$ cat config.mk
export PLATFORM = asap7
export DESIGN_NAME = spi_slave_burst_flat
export DESIGN_NICKNAME = d
export VERILOG_FILES = /design/src/rtl/spi_slave_burst_if.sv /design/src/rtl/spi_slave_burst.sv /design/src/flat_wrapper.sv
export SDC_FILE = /design/constraint.sdc
export NUM_CORES = 1
export LEC_CHECK = 0
export BUFFER_PORTS_ARGS = -buffer_cell BUFx2_ASAP7_75t_R
export CAP_MARGIN = 40
export CORE_MARGIN = 3
export CORE_UTILIZATION = 50
export CORNER = TC
export CTS_BUF_LIST = BUFx2_ASAP7_75t_R BUFx4_ASAP7_75t_R BUFx8_ASAP7_75t_R
export DETAILED_ROUTE_END_ITERATION = 8
export PLACE_DENSITY = 0.71
export SYNTH_ARGS = -nofsm -noshare
export SYNTH_HDL_FRONTEND = slang
export SYNTH_SLANG_ARGS = --single-unit
$ cat constraint.sdc
# times in ps, capacitances in fF
create_clock -name clk -period 350 [get_ports clk]
set_clock_uncertainty 15 [all_clocks]
set_input_delay 70 -clock clk [delete_from_list [all_inputs] [get_ports clk]]
set_output_delay 70 -clock clk [all_outputs]
set_load 1 [all_outputs]
$ cat src/rtl/spi_slave_burst_if.sv
// SPI pin and register-bus bundle for spi_slave_burst.
// The slave modport is the SPI block; master is the MCU pins plus register file side.
interface spi_slave_burst_if #(
  parameter int unsigned ADDR_WIDTH = 7,
  parameter int unsigned DATA_WIDTH = 24
);
  logic                  sck;
  logic                  ncs;
  logic                  si;
  logic                  so;
  logic                  so_oe;
  logic [ADDR_WIDTH-1:0] addr;
  logic                  rw;
  logic                  frame_active;
  logic [DATA_WIDTH-1:0] wr_data;
  logic                  wr_strobe;
  logic                  rd_req;
  logic [DATA_WIDTH-1:0] rd_data;

  modport slave (
    input  sck, ncs, si, rd_data,
    output so, so_oe, addr, rw, frame_active, wr_data, wr_strobe, rd_req
  );

  modport master (
    output sck, ncs, si, rd_data,
    input  so, so_oe, addr, rw, frame_active, wr_data, wr_strobe, rd_req
  );
endinterface

$ cat src/rtl/spi_slave_burst.sv
// Parametrised SPI slave with CPOL/CPHA selection, input synchronisers and
// auto-incrementing burst read/write frames, running in the clk domain.
module spi_slave_burst #(
  parameter int unsigned ADDR_WIDTH  = 7,
  parameter int unsigned DATA_WIDTH  = 24,
  parameter bit          CPOL        = 1'b0,
  parameter bit          CPHA        = 1'b0,
  parameter int unsigned SYNC_STAGES = 2,
  parameter bit          BURST_EN    = 1'b1
) (
  input  logic              clk,
  input  logic              rst,
  spi_slave_burst_if.slave  bus
);

  localparam int unsigned HdrBits = ADDR_WIDTH + 1;
  localparam int unsigned MaxBits = (HdrBits > DATA_WIDTH) ? HdrBits : DATA_WIDTH;
  localparam int unsigned CntW    = $clog2(MaxBits);
  localparam bit          SampleOnRise = (CPOL == CPHA);

  typedef enum logic [1:0] {StIdle, StHeader, StData} state_e;

  state_e state_q, state_d;

  logic [SYNC_STAGES-1:0] sck_sync_q, ncs_sync_q, si_sync_q;
  logic                   sck_prev_q, ncs_prev_q;
  logic                   sck_s, ncs_s, si_s;
  logic                   sample_edge, shift_edge, ncs_fall;

  logic [CntW-1:0]       bit_cnt_q, bit_cnt_d;
  logic [HdrBits-1:0]    hdr_q, hdr_d, hdr_next;
  logic [DATA_WIDTH-1:0] rx_q, rx_d, rx_next;
  logic [DATA_WIDTH-1:0] tx_q, tx_d;
  logic [DATA_WIDTH-1:0] wr_data_q, wr_data_d;
  logic [ADDR_WIDTH-1:0] addr_q, addr_d;
  logic                  rw_q, rw_d;
  logic                  so_q, so_d;
  logic                  wr_strobe_q, wr_strobe_d;
  logic                  rd_req_q, rd_req_d;
  logic                  rd_load_q;
  logic                  inc_q, inc_d;
  logic                  done_q, done_d;
  logic                  hdr_last, word_last;

  // ncs chain resets low so a select already held low after rst yields no falling edge.
  always_ff @(posedge clk) begin
    if (rst) begin
      sck_sync_q <= {SYNC_STAGES{CPOL}};
      ncs_sync_q <= '0;
      si_sync_q  <= '0;
      sck_prev_q <= CPOL;
      ncs_prev_q <= 1'b0;
    end else begin
      sck_sync_q <= {sck_sync_q[SYNC_STAGES-2:0], bus.sck};
      ncs_sync_q <= {ncs_sync_q[SYNC_STAGES-2:0], bus.ncs};
      si_sync_q  <= {si_sync_q[SYNC_STAGES-2:0], bus.si};
      sck_prev_q <= sck_s;
      ncs_prev_q <= ncs_s;
    end
  end

  assign sck_s       = sck_sync_q[SYNC_STAGES-1];
  assign ncs_s       = ncs_sync_q[SYNC_STAGES-1];
  assign si_s        = si_sync_q[SYNC_STAGES-1];
  assign sample_edge = SampleOnRise ? (sck_s & ~sck_prev_q) : (~sck_s & sck_prev_q);
  assign shift_edge  = SampleOnRise ? (~sck_s & sck_prev_q) : (sck_s & ~sck_prev_q);
  assign ncs_fall    = ncs_prev_q & ~ncs_s;
  assign hdr_last    = (bit_cnt_q == CntW'(ADDR_WIDTH));
  assign word_last   = (bit_cnt_q == CntW'(DATA_WIDTH - 1));
  assign hdr_next    = {hdr_q[HdrBits-2:0], si_s};
  assign rx_next     = {rx_q[DATA_WIDTH-2:0], si_s};

  always_ff @(posedge clk) begin
    if (rst) state_q <= StIdle;
    else     state_q <= state_d;
  end

  always_comb begin
    state_d = state_q;
    unique case (state_q)
      StIdle:   if (ncs_fall) state_d = StHeader;
      StHeader: begin
        if (ncs_s)                        state_d = StIdle;
        else if (sample_edge && hdr_last) state_d = StData;
      end
      StData:   if (ncs_s) state_d = StIdle;
      default:  state_d = StIdle;
    endcase
  end

  always_comb begin
    bus.frame_active = (state_q == StData);
    bus.so_oe        = (state_q == StData);
    bus.so           = (state_q == StData) & so_q;
    bus.addr         = addr_q;
    bus.rw           = rw_q;
    bus.wr_data      = wr_data_q;
    bus.wr_strobe    = wr_strobe_q;
    bus.rd_req       = rd_req_q;
  end

  always_comb begin
    bit_cnt_d   = bit_cnt_q;
    hdr_d       = hdr_q;
    rx_d        = rx_q;
    tx_d        = tx_q;
    wr_data_d   = wr_data_q;
    addr_d      = addr_q;
    rw_d        = rw_q;
    so_d        = so_q;
    done_d      = done_q;
    wr_strobe_d = 1'b0;
    rd_req_d    = 1'b0;
    inc_d       = 1'b0;

    if (inc_q)     addr_d = addr_q + ADDR_WIDTH'(1);
    if (rd_load_q) tx_d   = bus.rd_data;

    if (state_q == StHeader && sample_edge) begin
      hdr_d     = hdr_next;
      bit_cnt_d = bit_cnt_q + CntW'(1);
      if (hdr_last) begin
        bit_cnt_d = '0;
        rw_d      = hdr_next[HdrBits-1];
        addr_d    = hdr_next[ADDR_WIDTH-1:0];
        rd_req_d  = hdr_next[HdrBits-1];
      end
    end

    if (state_q == StData && !done_q) begin
      if (sample_edge) begin
        bit_cnt_d = word_last ? '0 : bit_cnt_q + CntW'(1);
        if (!rw_q) rx_d = rx_next;
        if (word_last) begin
          done_d = !BURST_EN;
          if (rw_q) begin
            if (BURST_EN) begin
              addr_d   = addr_q + ADDR_WIDTH'(1);
              rd_req_d = 1'b1;
            end
          end else begin
            wr_data_d   = rx_next;
            wr_strobe_d = 1'b1;
            inc_d       = BURST_EN;
            rx_d        = '0;
          end
        end
      end
      if (shift_edge && rw_q) begin
        so_d = tx_q[DATA_WIDTH-1];
        tx_d = {tx_q[DATA_WIDTH-2:0], 1'b0};
      end
    end

    if (state_q == StData && done_q && shift_edge) so_d = 1'b0;

    if (state_q == StIdle && ncs_fall) begin
      addr_d = '0;
      rw_d   = 1'b0;
    end

    // A word completed on the same clk ncs rose still strobes with its data.
    if (state_q == StIdle || ncs_s) begin
      bit_cnt_d = '0;
      hdr_d     = '0;
      rx_d      = '0;
      tx_d      = '0;
      so_d      = 1'b0;
      done_d    = 1'b0;
      rd_req_d  = 1'b0;
      inc_d     = 1'b0;
      if (!wr_strobe_d) wr_data_d = '0;
    end
  end

  always_ff @(posedge clk) begin
    if (rst) begin
      bit_cnt_q   <= '0;
      hdr_q       <= '0;
      rx_q        <= '0;
      tx_q        <= '0;
      wr_data_q   <= '0;
      addr_q      <= '0;
      rw_q        <= 1'b0;
      so_q        <= 1'b0;
      wr_strobe_q <= 1'b0;
      rd_req_q    <= 1'b0;
      rd_load_q   <= 1'b0;
      inc_q       <= 1'b0;
      done_q      <= 1'b0;
    end else begin
      bit_cnt_q   <= bit_cnt_d;
      hdr_q       <= hdr_d;
      rx_q        <= rx_d;
      tx_q        <= tx_d;
      wr_data_q   <= wr_data_d;
      addr_q      <= addr_d;
      rw_q        <= rw_d;
      so_q        <= so_d;
      wr_strobe_q <= wr_strobe_d;
      rd_req_q    <= rd_req_d;
      rd_load_q   <= rd_req_q;
      inc_q       <= inc_d;
      done_q      <= done_d;
    end
  end

endmodule

$ cat src/flat_wrapper.sv
// flat-port wrapper written by rule: the top's interface ports become plain ports
module spi_slave_burst_flat 
#(
  parameter int unsigned ADDR_WIDTH  = 7,
  parameter int unsigned DATA_WIDTH  = 24,
  parameter bit          CPOL        = 1'b0,
  parameter bit          CPHA        = 1'b0,
  parameter int unsigned SYNC_STAGES = 2,
  parameter bit          BURST_EN    = 1'b1
)
  (clk, rst, bus_sck, bus_ncs, bus_si, bus_rd_data, bus_so, bus_so_oe, bus_addr, bus_rw, bus_frame_active, bus_wr_data, bus_wr_strobe, bus_rd_req);
  spi_slave_burst_if #(.ADDR_WIDTH(ADDR_WIDTH), .DATA_WIDTH(DATA_WIDTH)) bus_i ();
  input  logic clk;
  input  logic rst;
  input wire logic [$bits(bus_i.sck)-1:0] bus_sck;
  input wire logic [$bits(bus_i.ncs)-1:0] bus_ncs;
  input wire logic [$bits(bus_i.si)-1:0] bus_si;
  input wire logic [$bits(bus_i.rd_data)-1:0] bus_rd_data;
  output wire logic [$bits(bus_i.so)-1:0] bus_so;
  output wire logic [$bits(bus_i.so_oe)-1:0] bus_so_oe;
  output wire logic [$bits(bus_i.addr)-1:0] bus_addr;
  output wire logic [$bits(bus_i.rw)-1:0] bus_rw;
  output wire logic [$bits(bus_i.frame_active)-1:0] bus_frame_active;
  output wire logic [$bits(bus_i.wr_data)-1:0] bus_wr_data;
  output wire logic [$bits(bus_i.wr_strobe)-1:0] bus_wr_strobe;
  output wire logic [$bits(bus_i.rd_req)-1:0] bus_rd_req;
  assign bus_i.sck = bus_sck;
  assign bus_i.ncs = bus_ncs;
  assign bus_i.si = bus_si;
  assign bus_i.rd_data = bus_rd_data;
  assign bus_so = bus_i.so;
  assign bus_so_oe = bus_i.so_oe;
  assign bus_addr = bus_i.addr;
  assign bus_rw = bus_i.rw;
  assign bus_frame_active = bus_i.frame_active;
  assign bus_wr_data = bus_i.wr_data;
  assign bus_wr_strobe = bus_i.wr_strobe;
  assign bus_rd_req = bus_i.rd_req;
  spi_slave_burst #(.ADDR_WIDTH(ADDR_WIDTH), .DATA_WIDTH(DATA_WIDTH), .CPOL(CPOL), .CPHA(CPHA), .SYNC_STAGES(SYNC_STAGES), .BURST_EN(BURST_EN)) u_core (.clk(clk), .rst(rst), .bus(bus_i));
endmodule
# [Yosys cells after proc, flatten, opt, wreduce, memory -nomap -nowiden]
# Cells that the tools add are included.
[totals] ff_bits=107 inputBits=29 output_inout_bits=37 wordCells=85
[classes] addsub=2 n_eq_ne=7 mux=39 n_bitwise=7 reduce_logical=12
[op_table] cell="$mux 24" count=12
[op_table] cell="$mux 7" count=7
[op_table] cell="$mux 5" count=5
[op_table] cell="$mux 1" count=10
[op_table] cell="$mux 2" count=4
[op_table] cell="$add 7x1->7 const B" count=1
[op_table] cell="$pmux 2 s3" count=1
[op_table] cell="$reduce_and 2->1" count=3
[op_table] cell="$add 5x1->5 const B" count=1
[op_table] cell="$eq 5x3->1 const B" count=1
[op_table] cell="$eq 5x5->1 const B" count=1
[op_table] cell="$and 1x1->1" count=4
[op_table] cell="$logic_and 1x1->1" count=4
[op_table] cell="$ne 2x1->1 const B" count=2
[op_table] cell="$reduce_or 2->1" count=2
[op_table] cell="$ne 3x1->1 const B" count=1
[op_table] cell="$not 1->1" count=3
[op_table] cell="$reduce_and 3->1" count=1
[op_table] cell="$eq 2x1->1 const B" count=1
[op_table] cell="$eq 2x2->1 const B" count=1
[op_table] cell="$logic_not 2->1" count=1
[op_table] cell="$logic_or 1x1->1" count=1

# [Logic depth before layout (Yosys ltp)]
# Gate-level depths: netlist of run 1.
[depth] ltp_word=8 mapped_depth=8 depth_no_buf=5

# [Worst setup path after synthesis of run 1]
# Ideal clock, no wire load.
[synth_timing] path_kind="register to register" from="register u_core.bit_cnt_q[0]" to="register u_core.wr_data_q[15], in the netlist u_core.bus.wr_data[15]" setup_ps=20.3 arrival_ps=265.9 required_ps=314.7 setup_slack_ps=48.8 path_stages_with_launch=7 cell_sequence="DFFHQNx1 OR3x1 OR3x1 OR3x2 NOR2x2 BUFx6f AO32x2"
[synth_between] elab_chain_cells=6 word_cells_on_any_way=9
[synth_rtl] element="from (decl)" line_no="spi_slave_burst.sv:30" rtl="logic [CntW-1:0] bit_cnt_q, bit_cnt_d;"
[synth_rtl] element="from (signal assigned)" line_no="spi_slave_burst.sv:192" rtl="bit_cnt_q <= bit_cnt_d;"
[synth_rtl] element="$eq 5x5->1 (*)" line_no="spi_slave_burst.sv:69" rtl="assign word_last = (bit_cnt_q == CntW'(DATA_WIDTH - 1));"
[synth_rtl] element="$mux 24 / $mux 1 (equally long branches) (3 in a row)"
[synth_rtl] element="$mux 24" line_no="spi_slave_burst.sv:172" rtl="if (!wr_strobe_d) wr_data_d = '0;"
[synth_rtl] element="$mux 24 (*)" line_no="spi_slave_burst.sv:163" rtl="if (state_q == StIdle || ncs_s) begin"
[synth_rtl] element="to (signal assigned)" line_no="spi_slave_burst.sv:196" rtl="wr_data_q <= wr_data_d;"
[synth_rtl] element="to (decl)" line_no="spi_slave_burst.sv:34" rtl="logic [DATA_WIDTH-1:0] wr_data_q, wr_data_d;"
# Every way passes the cells marked *; elsewhere a longest branch is shown, timed or not.
# A chain may end at the register's enable or synchronous reset.

# [Worst setup path after layout of run 1]
[layout_timing] from="register u_core.state_q[1]" to="output bus_frame_active"
[layout_between] elab_chain_cells=1
[layout_rtl] element="from (decl)" line_no="spi_slave_burst.sv:23" rtl="state_e state_q, state_d;"
[layout_rtl] element="from (signal assigned)" line_no="spi_slave_burst.sv:74" rtl="if (rst) state_q <= StIdle;"
[layout_rtl] element="from (signal assigned)" line_no="spi_slave_burst.sv:75" rtl="else state_q <= state_d;"
[layout_rtl] element="$eq 2x2->1" line_no="spi_slave_burst.sv:92" rtl="bus.frame_active = (state_q == StData);"
[layout_rtl] element="to (decl)" line_no="flat_wrapper.sv:23" rtl="output wire logic [$bits(bus_i.frame_active)-1:0] bus_frame_active;"
# No other way between the ends.

==> impl_table.tex, run 1 <==
\begin{tabular}{lr}
\hline
Metric & Value \\
\hline
\multicolumn{2}{l}{\textbf{Synth}} \\
Nets in the synthesized netlist & 547 \\
Flip-flop cell with the highest count after synthesis & DFFHQNx1\_ASAP7\_75t\_R \\
Count leader, synth & DFFHQNx1\_ASAP7\_75t\_R \\
Most numerous cell types in the synthesized netlist & DFFHQNx1\_ASAP7\_75t\_R (106), INVx1\_ASAP7\_75t\_R (78), NAND2x1\_ASAP7\_75t\_R (62) \\
Number of distinct library cells after synthesis & 36 \\
Proportion of netlist area held by the largest area contributor & 0.452 \\
Dominant cell type by area after synthesis & DFFHQNx1\_ASAP7\_75t\_R \\
Top post-synthesis cells by area & DFFHQNx1\_ASAP7\_75t\_R (45\%), OA211x2\_ASAP7\_75t\_R (10\%), NAND2x1\_ASAP7\_75t\_R (7.9\%) \\
Share of the yosys chip area belonging to registers & 0.452 \\
Cell area after technology mapping & 68.3 sq um \\
Synthesized flop and latch total & 106 \\
Share of synthesized registers carrying an async set or reset & 0 \\
Cells after Synth & 518 \\
Total number of yosys warnings & 1 \\
Post-synthesis average cell area & 0.132 sq um \\
\multicolumn{2}{l}{\textbf{Floorplanning}} \\
Number of placement rows & 42 \\
Height of the die & 17.7 microns \\
I/O pin cnt & 66 \\
Overall die area & 313 sq um \\
Core ar. & 132 sq um \\
Horizontal extent of the die & 17.7 microns \\
Initial Utilization & 0.517 \\
\multicolumn{2}{l}{\textbf{Power}} \\
Worst vdd ir & 2.91 mV \\
Leakage & 72.9 nW \\
Power density relative to cell area & 7370 mW/mm\^{}2 \\
\multicolumn{2}{l}{\textbf{Cells and area}} \\
Post-layout util & 0.570 \\
Synthesis-to-layout area growth & 10.3\% \\
Summed area of non-filler cells in the final layout & 75.4 sq um \\
Total Nets Final & 596 \\
\# fillers & 708 \\
Count of antenna diodes in the layout & 0 \\
Ratio of cells with drive above 1 in the final layout & 0.334 \\
\multicolumn{2}{l}{\textbf{Worst setup path}} \\
Element type at the critical path end & output pin \\
Critical setup path kind & reg2out \\
Required @ worst endpoint & 265 ps \\
Worst-path fanout max & 9 \\
Critical path launch point type & flip-flop \\
CP arrival & 236 ps \\
\multicolumn{2}{l}{\textbf{GRT}} \\
Number of global-route vias before repair & 4,292 \\
Maximum number of pins on one net before global-route repair & 50 \\
GRT Util Overall & 0.0489 \\
First-pass GRT wire length & 2050 microns \\
Overflow after GRT & 0 \\
\multicolumn{2}{l}{\textbf{Status}} \\
Outcome & complete, no violations \\
\multicolumn{2}{l}{\textbf{Placement}} \\
Placed cell areas & 73.2 sq um \\
Port Buffers & 65 \\
Final weighted congestion of routability-driven global placement & 0.546 \\
Placed wire-length estimate after detailed placement & 936 microns \\
\multicolumn{2}{l}{\textbf{Drt}} \\
Average wire per standard cell & 1.95 microns \\
Number of detailed-routing iterations run before antenna repair & 4 \\
Starting DRC count in detailed routing & 190 \\
Post-route DRC & 0 \\
M4 layer wire length in the routed design & 153 microns \\
Vias per cell & 7.03 \\
Antenna-violating nets left & 0 \\
Aggregate routed wire length & 1280 microns \\
Sum of M3 wire segment lengths after detailed routing & 611 microns \\
M2 wire length & 463 microns \\
Total vias in the final route & 4,609 \\
\multicolumn{2}{l}{\textbf{STA}} \\
Slew of the pin with the lowest slew margin & 122 ps \\
Achievable Freq & 3.12 GHz \\
Unrepaired setup endpoints after global routing & false \\
Final-report hold violation count & 0 \\
Final-report setup violation count & 0 \\
Final critical path time including I/O delays and setup & 321 ps \\
Worst slew slack as a fraction of its limit & 0.617 \\
Final sum of negative setup slack & 0 ps \\
Fin. max-slew vios & 0 \\
Ratio of final minimum period to clock period & 0.916 \\
\multicolumn{2}{l}{\textbf{Clock tree}} \\
Number of clock sinks & 106 \\
TritonCTS clock tree & built \\
Clock input transition at the sequential cells of the worst setup and hold paths & 32 ps \\
H-tree Lvls & 3 \\
Num CTS Buffers & 9 \\
Clock latency on the worst-skew pair & 68 ps \\
Clk Tree Root Cell & BUFx4\_ASAP7\_75t\_R \\
Max Buffers Root-to-Sink & 2 \\
\multicolumn{2}{l}{\textbf{Run}} \\
Number of maximum-capacitance violations & 0 \\
\multicolumn{2}{l}{\textbf{Worst hold path}} \\
Hold Path Class & in2reg \\
\hline
\end{tabular}
## critical path, stage by stage, from the launching register on
cell                  delay [ps]
DFFHQNx1_ASAP7_75t_R          82
INVx1_ASAP7_75t_R             29
AND2x2_ASAP7_75t_R            34
BUFx2_ASAP7_75t_R             22
## path summary, 6_finish.rpt
| check | start | to | cells after the start | slack (ps) |
|---|---|---|---|---|
| worst max-delay path | u_core.state_q[1] | bus_frame_active | 3 | 29 |
| worst min-delay path | bus_ncs | u_core.ncs_sync_q[0] | 3 | 18 |
| worst max register to register | u_core.bit_cnt_q[0] | u_core.bus.wr_data[18] | 5 | 31 |
| worst min register to register | u_core.ncs_sync_q[0] | u_core.ncs_sync_q[1] | 1 | 33 |
## repair_timing
item | CTS | global route
hold buffers | 3 | 0
endpoints found under the hold margin | 3 | 0
setup buffers | 0 | 0
gates resized for setup | 0 | 0
## cells in the final DEF (no fill, tap or decap), types with 13 or more instances in the layout
cell,Yosys,final
OAI21x1_ASAP7_75t_R,24,24
OR3x1_ASAP7_75t_R,33,33
AO32x1_ASAP7_75t_R,16,16
AND3x1_ASAP7_75t_R,14,14
DFFHQNx1_ASAP7_75t_R,106,106
NAND2x1_ASAP7_75t_R,62,62
OA211x2_ASAP7_75t_R,59,59
BUFx2_ASAP7_75t_R,33,68
AO21x1_ASAP7_75t_R,13,13
INVx1_ASAP7_75t_R,78,77
## layout make-up
type                            instances  area [sq um]  share of cell area
Timing Repair Buffer                   79          6.09              0.0808
Clock buffer                            9         0.919              0.0122
Sequential cell                       106          30.9               0.410
Clock inverter                          7          1.04              0.0137
Multi-Input combinational cell        292          30.5               0.404
Inverter                               79          3.51              0.0466
Tap cell                               84          2.45              0.0325
## kinds of logic after synthesis
logic type,count (synthesis),synth area share
flip-flops,106,0.452
XOR/XNOR,2,0.00469
AND/OR/NAND/NOR,149,0.199
AO/OA/AOI/OAI,141,0.242
buffers and inverters,120,0.102
## through the flow
stage	hold WS [ps]	instances	total power, mW	worst slack, ps
after floorplan	33.9	518	0.381	48.8
after global placement	33.9	637	0.387	35.5
after detailed placement	34.1	637	0.388	30.9
after CTS	15.9	656	0.559	27.8
after global routing	13.5	656	0.569	17.7
final	18.0	656	0.556	29.4
## report_power, final
group          switching, mW  leakage (nW)  internal [mW]
Clock                  0.126          1.79         0.0574
Sequential          0.000877          23.2          0.356
Combinational        0.00749          47.9        0.00728
Total                  0.135          72.9          0.421
## routing by layer
layer	up-vias	part of all wire	track usage
M7	-	0	0
M6	0	0	0
M5	0	0.038	0.0159
M4	52	0.12	0.0286
M3	213	0.48	0.0957
M2	2468	0.36	0.0980
M1	1876	-	-
## flip-flops by register name (all words and copies together) (netlist names), 2 cells and up
register,cells
u_core.si_sync_q,2
u_core.bus.addr,7
u_core.ncs_sync_q,2
u_core.tx_q,24
u_core.state_q,2
u_core.bit_cnt_q,5
u_core.bus.wr_data,24
u_core.rx_q,23
u_core.hdr_q,7
u_core.sck_sync_q,2
(Power assumes the default switching activity.)
==> run 2, diff against run 1 <==
Settings changed: SETUP_SLACK_MARGIN set to 50.0.
==> run 2 against run 1 <==
Effect of this change: register-to-register slack better by 23 ps; global-route usage up 0.066 points; count of clock-buffer cells in the layout up 2; critical path depth up 2; largest cell class unchanged; largest power group unchanged.
==> impl_table.tex, run 2 (synthesis gave the netlist of run 1 again) <==
\begin{tabular}{lr}
\hline
Metric & Value \\
\hline
\multicolumn{2}{l}{\textbf{Status}} \\
Outcome & complete, no violations (unchanged) \\
\multicolumn{2}{l}{\textbf{GRT}} \\
Maximum number of pins on one net before global-route repair & 50 (unchanged) \\
First-pass GRT wire length & 2060 microns (was 2050 microns) \\
Number of global-route vias before repair & 4,284 (was 4,292) \\
GRT Util Overall & 0.0495 (was 0.0489) \\
Overflow after GRT & 0 (unchanged) \\
\multicolumn{2}{l}{\textbf{STA}} \\
Achievable Freq & 3.38 GHz (was 3.12 GHz) \\
Ratio of final minimum period to clock period & 0.846 (was 0.916) \\
Final-report setup violation count & 0 (unchanged) \\
Final sum of negative setup slack & 0 ps (unchanged) \\
Final critical path time including I/O delays and setup & 296 ps (was 321 ps) \\
Worst slew slack as a fraction of its limit & 0.659 (was 0.617) \\
Slew of the pin with the lowest slew margin & 109 ps (was 122 ps) \\
Worst Hold Slack & 18.4 ps (was 18.0 ps) \\
Fin. max-slew vios & 0 (unchanged) \\
Final-report hold violation count & 0 (unchanged) \\
Unrepaired setup endpoints after global routing & true (was false) \\
\multicolumn{2}{l}{\textbf{Power}} \\
Total power & 0.558 mW (was 0.556 mW) \\
Fraction of power consumed by combinational cells & 0.026 (was 0.027) \\
Net Sw Power & 0.124 mW (was 0.135 mW) \\
Worst vdd ir & 3.51 mV (was 2.91 mV) \\
Internal power contribution & 0.435 mW (was 0.421 mW) \\
Leakage & 74.9 nW (was 72.9 nW) \\
Fraction of power spent switching nets & 0.221 (was 0.242) \\
Power density relative to cell area & 7360 mW/mm\^{}2 (was 7370 mW/mm\^{}2) \\
Share of total power in sequential cells & 0.641 (was 0.643) \\
Clock Power Share & 0.333 (was 0.331) \\
\multicolumn{2}{l}{\textbf{Floorplanning}} \\
Height of the die & 17.7 microns (unchanged) \\
I/O pin cnt & 66 (unchanged) \\
Overall die area & 313 sq um (unchanged) \\
Number of placement rows & 42 (unchanged) \\
Initial Utilization & 0.517 (unchanged) \\
Horizontal extent of the die & 17.7 microns (unchanged) \\
Core ar. & 132 sq um (unchanged) \\
\multicolumn{2}{l}{\textbf{Drt}} \\
Post-route DRC & 0 (unchanged) \\
Number of detailed-routing iterations run before antenna repair & 4 (unchanged) \\
Antenna-violating nets left & 0 (unchanged) \\
Total vias in the final route & 4,612 (was 4,609) \\
Vias per cell & 6.97 (was 7.03) \\
Average wire per standard cell & 1.96 microns (was 1.95 microns) \\
Aggregate routed wire length & 1300 microns (was 1280 microns) \\
Starting DRC count in detailed routing & 182 (was 190) \\
\multicolumn{2}{l}{\textbf{Cells and area}} \\
Count of antenna diodes in the layout & 0 (unchanged) \\
Most common cell after layout, fill and taps aside & DFFHQNx1\_ASAP7\_75t\_R (unchanged) \\
Ratio of cells with drive above 1 in the final layout & 0.353 (was 0.334) \\
Total Nets Final & 603 (was 596) \\
Synthesis-to-layout area growth & 11.0\% (was 10.3\%) \\
Most frequent cells in the layout & DFFHQNx1\_ASAP7\_75t\_R (103), INVx1\_ASAP7\_75t\_R (75), BUFx2\_ASAP7\_75t\_R (68) (was DFFHQNx1\_ASAP7\_75t\_R (106), INVx1\_ASAP7\_75t\_R (77), BUFx2\_ASAP7\_75t\_R (68)) \\
\multicolumn{2}{l}{\textbf{Worst setup path}} \\
Critical setup path kind & reg2reg (was reg2out) \\
Reg2Reg Setup Slack & 54 ps (was 31 ps) \\
Element type at the critical path end & flip-flop (was output pin) \\
Reg2reg path depth & 5 (unchanged) \\
Required @ worst endpoint & 399 ps (was 265 ps) \\
Critical register-to-register path endpoint & u\_core.bus.wr\_data[16] (was u\_core.bus.wr\_data[18]) \\
Critical path launch point type & flip-flop (unchanged) \\
Worst-path fanout max & 24 (was 9) \\
Startpoint of the most critical register-to-register path & u\_core.state\_q[1] (was u\_core.bit\_cnt\_q[0]) \\
CP arrival & 345 ps (was 236 ps) \\
\multicolumn{2}{l}{\textbf{Worst hold path}} \\
Worst-case hold path end point & u\_core.tx\_q[0] (was u\_core.ncs\_sync\_q[0]) \\
Hold Path Class & in2reg (unchanged) \\
Startpoint of the lowest-slack hold path & bus\_rd\_data[0] (was bus\_ncs) \\
Worst hold stages & 4 (was 3) \\
\multicolumn{2}{l}{\textbf{Clock tree}} \\
Clock latency on the worst-skew pair & 67 ps (was 68 ps) \\
Clk Tree Root Cell & BUFx4\_ASAP7\_75t\_R (unchanged) \\
Max Buffers Root-to-Sink & 2 (unchanged) \\
Clock input transition at the sequential cells of the worst setup and hold paths & 30 ps (was 32 ps) \\
Num CTS Buffers & 9 (unchanged) \\
TritonCTS clock tree & built (unchanged) \\
H-tree Lvls & 3 (unchanged) \\
Number of clock sinks & 106 (unchanged) \\
\multicolumn{2}{l}{\textbf{Run}} \\
Number of maximum-capacitance violations & 0 (unchanged) \\
\multicolumn{2}{l}{\textbf{Placement}} \\
Port Buffers & 65 (unchanged) \\
Final weighted congestion of routability-driven global placement & 0.523 (was 0.546) \\
Placed wire-length estimate after detailed placement & 930 microns (was 936 microns) \\
\hline
\end{tabular}
==> run 2: cell count changes in the layout (fill, tap and decap cells not counted), sizes merged <==
cell and delta:
CKINVDC -2, BUF +8, NOR2 +1, INV -1
==> run 2: how the worst max path moves through the flow <==
stage / startpoint / to
finish: u_core.state_q[1] / u_core.bus.wr_data[16]
floorplan: u_core.bit_cnt_q[0] / u_core.bus.wr_data[18]
detailed placement: u_core.bit_cnt_q[0] / u_core.bus.wr_data[19]
global placement: u_core.bit_cnt_q[0] / u_core.bus.wr_data[18]
global route: u_core.bit_cnt_q[0] / u_core.bus.wr_data[18]
CTS: u_core.sck_sync_q[1] / u_core.bus.addr[5]
==> run 2: what timing repair did <==
item | CTS | global route
hold endpoints to repair | 0 | 3
pin swaps | 0 | 0
hold buffers | 0 | 3
endpoints found under the setup margin | 29 | 23
gates cloned | 1 | 0
gates resized for setup | 6 | 5
setup buffers | 7 | 1
==> run 2: through the flow <==
step	setup slack [ps]	utilization	instances	area, sq um
finish	54.0	0.573	662	75.8
global route	49.2	0.573	662	75.8
CTS	52.1	0.570	658	75.4
detailed placement	30.1	0.552	635	73.0
global placement	34.4	0.552	635	73.0
floorplan	50.0	-	518	68.3
==> run 2: power by group through the flow <==
stage / Clock (mW) / Sequential [mW] / Combinational, mW
floorplan: 0 / 0.373 / 0.00790
global placement: 0 / 0.374 / 0.0133
detailed placement: 0 / 0.374 / 0.0134
CTS: 0.190 / 0.358 / 0.0136
global route: 0.200 / 0.358 / 0.0151
finish: 0.186 / 0.358 / 0.0143
==> run 2: layer usage <==
layer | global-route usage | wire, microns | share of wire
M2 | 0.0995 | 475 | 0.37
M3 | 0.0960 | 620 | 0.48
M4 | 0.0258 | 139 | 0.11
M5 | 0.0206 | 63 | 0.049
M6 | 0 | 0 | 0
M7 | 0 | 0 | 0
==> run 2: final cells by class <==
class,instances,area [sq um]
Sequential cell,106,31.0
Timing Repair Buffer,85,6.65
Multi-Input combinational cell,293,30.6
Tap cell,84,2.45
Fill cell,712,56.4
Inverter,79,3.54
Clock buffer,11,1.27
Clock inverter,4,0.321
==> run 2: critical path, cell delays in order, from the launching register on <==
cell and delay, ps:
DFFHQNx2_ASAP7_75t_R 71, BUFx3_ASAP7_75t_R 29, OR4x1_ASAP7_75t_R 42, OR3x2_ASAP7_75t_R 50, BUFx4f_ASAP7_75t_R 36, AO32x2_ASAP7_75t_R 44
==> run 3, diff against run 2 <==
Settings changed: ABC_AREA set to 1.
Clock period 350 ps to 295 ps, I/O delays scaled along.
==> run 3 against run 2 <==
Effect of this change: via count shrank 0.50%; non-clock buffer count increased by 63; worst hold slack got worse by 12 ps; critical path type is now reg2out; critical endpoint is now bus_so; largest cell class is now multi-input combinational cells; highest routed layer unchanged.
==> impl_table.tex, run 3 <==
\begin{tabular}{lr}
\hline
Metric & Value \\
\hline
\multicolumn{2}{l}{\textbf{Worst setup path}} \\
Highest cell delay on the worst timing path & 71 ps (about the same) \\
Cell at the slowest stage of the critical path & DFFHQNx1\_ASAP7\_75t\_R (was DFFHQNx2\_ASAP7\_75t\_R) \\
Crit. path cell count & 3 (was 5) \\
Element type at the critical path end & output pin (was flip-flop) \\
Cell family with the largest share of critical-path delay & flip-flops (was simple AND/OR/NAND/NOR gates) \\
Critical path launch point type & flip-flop (unchanged) \\
CP arrival & 204 ps (was 345 ps) \\
Worst-path fanout max & 3 (was 24) \\
Critical setup path kind & reg2out (was reg2reg) \\
Buffers plus inverters on the worst setup path & 2 (unchanged) \\
Reg2reg path depth & 8 (was 5) \\
Required @ worst endpoint & 221 ps (was 399 ps) \\
Crit-path cells & INVx2, AND3x1, BUFx3 (was BUFx3, OR4x1, OR3x2, BUFx4f, AO32x2) \\
\multicolumn{2}{l}{\textbf{Floorplanning}} \\
Height of the die & 17.7 microns (about the same) \\
Number of placement rows & 42 (unchanged) \\
Initial Utilization & 0.519 (was 0.517) \\
Horizontal extent of the die & 17.7 microns (about the same) \\
Core ar. & 132 sq um (unchanged) \\
I/O pin cnt & 66 (unchanged) \\
Overall die area & 314 sq um (was 313 sq um) \\
\multicolumn{2}{l}{\textbf{Drt}} \\
Sum of M3 wire segment lengths after detailed routing & 642 microns (was 620 microns) \\
Average wire per standard cell & 2.00 microns (was 1.96 microns) \\
Number of detailed-routing iterations run before antenna repair & 4 (unchanged) \\
Post-route DRC & 0 (unchanged) \\
Starting DRC count in detailed routing & 96 (was 182) \\
Total vias in the final route & 4,589 (was 4,612) \\
M2 wire length & 534 microns (was 475 microns) \\
Antenna-violating nets left & 0 (unchanged) \\
Vias per cell & 6.64 (was 6.97) \\
Aggregate routed wire length & 1380 microns (was 1300 microns) \\
M4 layer wire length in the routed design & 117 microns (was 139 microns) \\
Top Metal Used & M5 (unchanged) \\
\multicolumn{2}{l}{\textbf{STA}} \\
Ratio of final minimum period to clock period & 0.941 \\
Unrepaired setup endpoints after global routing & true (unchanged) \\
Achievable Freq & 3.60 GHz \\
Worst Hold Slack & 6.50 ps (was 18.4 ps) \\
Worst-case setup margin in the final layout & 17.3 ps (was 54.0 ps) \\
Worst slew slack as a fraction of its limit & 0.754 (was 0.659) \\
Final-report setup violation count & 0 (unchanged) \\
Final-report hold violation count & 0 (unchanged) \\
Final critical path time including I/O delays and setup & 278 ps \\
Fin. max-slew vios & 0 (unchanged) \\
Slew of the pin with the lowest slew margin & 78.7 ps (was 109 ps) \\
\multicolumn{2}{l}{\textbf{Cells and area}} \\
\# fillers & 642 (was 712) \\
FF+latch area & 30.9 sq um (was 31.0 sq um) \\
Most frequent cells in the layout & DFFHQNx1\_ASAP7\_75t\_R (106), BUFx2\_ASAP7\_75t\_R (61), BUFx3\_ASAP7\_75t\_R (58) (was DFFHQNx1\_ASAP7\_75t\_R (103), INVx1\_ASAP7\_75t\_R (75), BUFx2\_ASAP7\_75t\_R (68)) \\
Count of antenna diodes in the layout & 0 (unchanged) \\
Most common cell after layout, fill and taps aside & DFFHQNx1\_ASAP7\_75t\_R (unchanged) \\
Ratio of cells with drive above 1 in the final layout & 0.471 (was 0.353) \\
Post-layout util & 0.646 (was 0.573) \\
Area used by multi-input combinational logic & 32.9 sq um (was 30.6 sq um) \\
Synthesis-to-layout area growth & 24.5\% (was 11.0\%) \\
Total Nets Final & 631 (was 603) \\
\multicolumn{2}{l}{\textbf{Synth}} \\
Cells after Synth & 466 (was 518) \\
Share of the yosys chip area belonging to registers & 0.450 (was 0.452) \\
Share of synthesized registers carrying an async set or reset & 0 (unchanged) \\
Total number of yosys warnings & 1 (unchanged) \\
Count leader, synth & DFFHQNx1\_ASAP7\_75t\_R (unchanged) \\
Proportion of netlist area held by the largest area contributor & 0.450 (was 0.452) \\
Number of distinct library cells after synthesis & 29 (was 36) \\
Post-synthesis average cell area & 0.147 sq um (was 0.132 sq um) \\
Synthesized flop and latch total & 106 (unchanged) \\
Flip-flop cell with the highest count after synthesis & DFFHQNx1\_ASAP7\_75t\_R (unchanged) \\
Dominant cell type by area after synthesis & DFFHQNx1\_ASAP7\_75t\_R (unchanged) \\
Most numerous cell types in the synthesized netlist & DFFHQNx1\_ASAP7\_75t\_R (106), INVx1\_ASAP7\_75t\_R (60), AOI211x1\_ASAP7\_75t\_R (46) (was DFFHQNx1\_ASAP7\_75t\_R (106), INVx1\_ASAP7\_75t\_R (78), NAND2x1\_ASAP7\_75t\_R (62)) \\
Top post-synthesis cells by area & DFFHQNx1\_ASAP7\_75t\_R (45\%), AOI211x1\_ASAP7\_75t\_R (12\%), OAI22x1\_ASAP7\_75t\_R (5.1\%) (was DFFHQNx1\_ASAP7\_75t\_R (45\%), OA211x2\_ASAP7\_75t\_R (10\%), NAND2x1\_ASAP7\_75t\_R (7.9\%)) \\
Cell area after technology mapping & 68.7 sq um (was 68.3 sq um) \\
Nets in the synthesized netlist & 495 (was 547) \\
\multicolumn{2}{l}{\textbf{Clock tree}} \\
Clock latency on the worst-skew pair & 67 ps (about the same) \\
Max Buffers Root-to-Sink & 2 (unchanged) \\
Num CTS Buffers & 9 (unchanged) \\
Clock input transition at the sequential cells of the worst setup and hold paths & 31 ps (was 30 ps) \\
TritonCTS clock tree & built (unchanged) \\
Number of clock sinks & 106 (unchanged) \\
H-tree Lvls & 3 (unchanged) \\
Clk Tree Root Cell & BUFx4\_ASAP7\_75t\_R (unchanged) \\
\multicolumn{2}{l}{\textbf{Power}} \\
Leakage & 88.7 nW (was 74.9 nW) \\
Power density relative to cell area & 7850 mW/mm\^{}2 (was 7360 mW/mm\^{}2) \\
Total power & 0.671 mW (was 0.558 mW) \\
Worst vdd ir & 3.32 mV (was 3.51 mV) \\
\multicolumn{2}{l}{\textbf{Run}} \\
Number of maximum-capacitance violations & 0 (unchanged) \\
\multicolumn{2}{l}{\textbf{Placement}} \\
Port Buffers & 65 (unchanged) \\
Final weighted congestion of routability-driven global placement & 0.514 (was 0.523) \\
Worst-case setup slack after placement & -15.6 ps (was 30.1 ps) \\
Placed wire-length estimate after detailed placement & 937 microns (was 930 microns) \\
\multicolumn{2}{l}{\textbf{GRT}} \\
GRT Util Overall & 0.0521 (was 0.0495) \\
Maximum number of pins on one net before global-route repair & 25 (was 50) \\
Overflow after GRT & 0 (unchanged) \\
First-pass GRT wire length & 2150 microns (was 2060 microns) \\
Number of global-route vias before repair & 4,295 (was 4,284) \\
\multicolumn{2}{l}{\textbf{Status}} \\
Outcome & complete, no violations (unchanged) \\
\multicolumn{2}{l}{\textbf{Worst hold path}} \\
Worst hold stages & 3 (was 4) \\
Hold Path Class & in2reg (unchanged) \\
\hline
\end{tabular}
## run 3: cell count changes after synthesis, moves of 23 or more
cell | previous run | this run
AND2x2_ASAP7_75t_R | 10 | 39
OR3x1_ASAP7_75t_R | 33 | 1
AOI211x1_ASAP7_75t_R | 2 | 46
OAI22x1_ASAP7_75t_R | 1 | 24
OA211x2_ASAP7_75t_R | 59 | 27
NAND2x1_ASAP7_75t_R | 62 | 35
## run 3: path summary, 6_finish.rpt
path | slack, ps | end | start
setup / recovery | 17 | bus_so | u_core.state_q[1]
hold / removal | 6 | u_core.ncs_sync_q[0] | rst
setup reg to reg | 21 | u_core.rx_q[22] | u_core.state_q[1]
hold reg to reg | 34 | u_core.si_sync_q[1] | u_core.si_sync_q[0]
## run 3: kinds of logic after synthesis
family	count (synthesis)	share of synthesized area
AOI/OAI and AO/OA	144	0.287
and+or+nand+nor	119	0.165
DFF	106	0.450
buffers and inverters	92	0.0860
xor gates and xnor gates	5	0.0117
## run 3: area by class of cell
cell class | count | area share
Tap cell | 84 | 0.0286
Clock buffer | 9 | 0.0107
Timing Repair Buffer | 148 | 0.163
Inverter | 65 | 0.0391
Timing Repair inverter | 2 | 0.00222
Clock inverter | 7 | 0.0101
Sequential cell | 106 | 0.362
Multi-Input combinational cell | 270 | 0.385
## run 3: layer usage
metal	up-vias	GRT usage
M4	76	0.0199
M3	209	0.0956
M1	1839	-
M6	0	0
M7	-	0
M2	2465	0.114
M5	0	0.0257
## run 3: repair_timing
item / CTS / global route
hold buffers: 3 / 0
setup endpoints to repair: 101 / 116
setup buffers: 27 / 21
endpoints found under the hold margin: 3 / 0
cloned: 12 / 1
resized for setup: 62 / 12
pin swaps: 17 / 7
## run 3: report_power, final
group | internal, mW | total [mW] | switching [mW]
clock network | 0.0690 | 0.221 | 0.152
logic | 0.0133 | 0.0261 | 0.0127
registers | 0.423 | 0.424 | 0.00127
## run 3: tightest hold or removal path, cell delays in order
cell                delay, ps
BUFx2_ASAP7_75t_R          15
INVx2_ASAP7_75t_R          11
AND2x2_ASAP7_75t_R         21
## run 3: stage by stage
stage	area, sq um	cells	setup TNS (ps)
6_report	85.5	691	0
5_1_grt	85.5	691	0
4_1_cts	83.3	669	0
3_5_place_dp	76.0	611	-234
3_3_place_gp	76.0	611	-91.8
2_1_floorplan	69.3	466	0
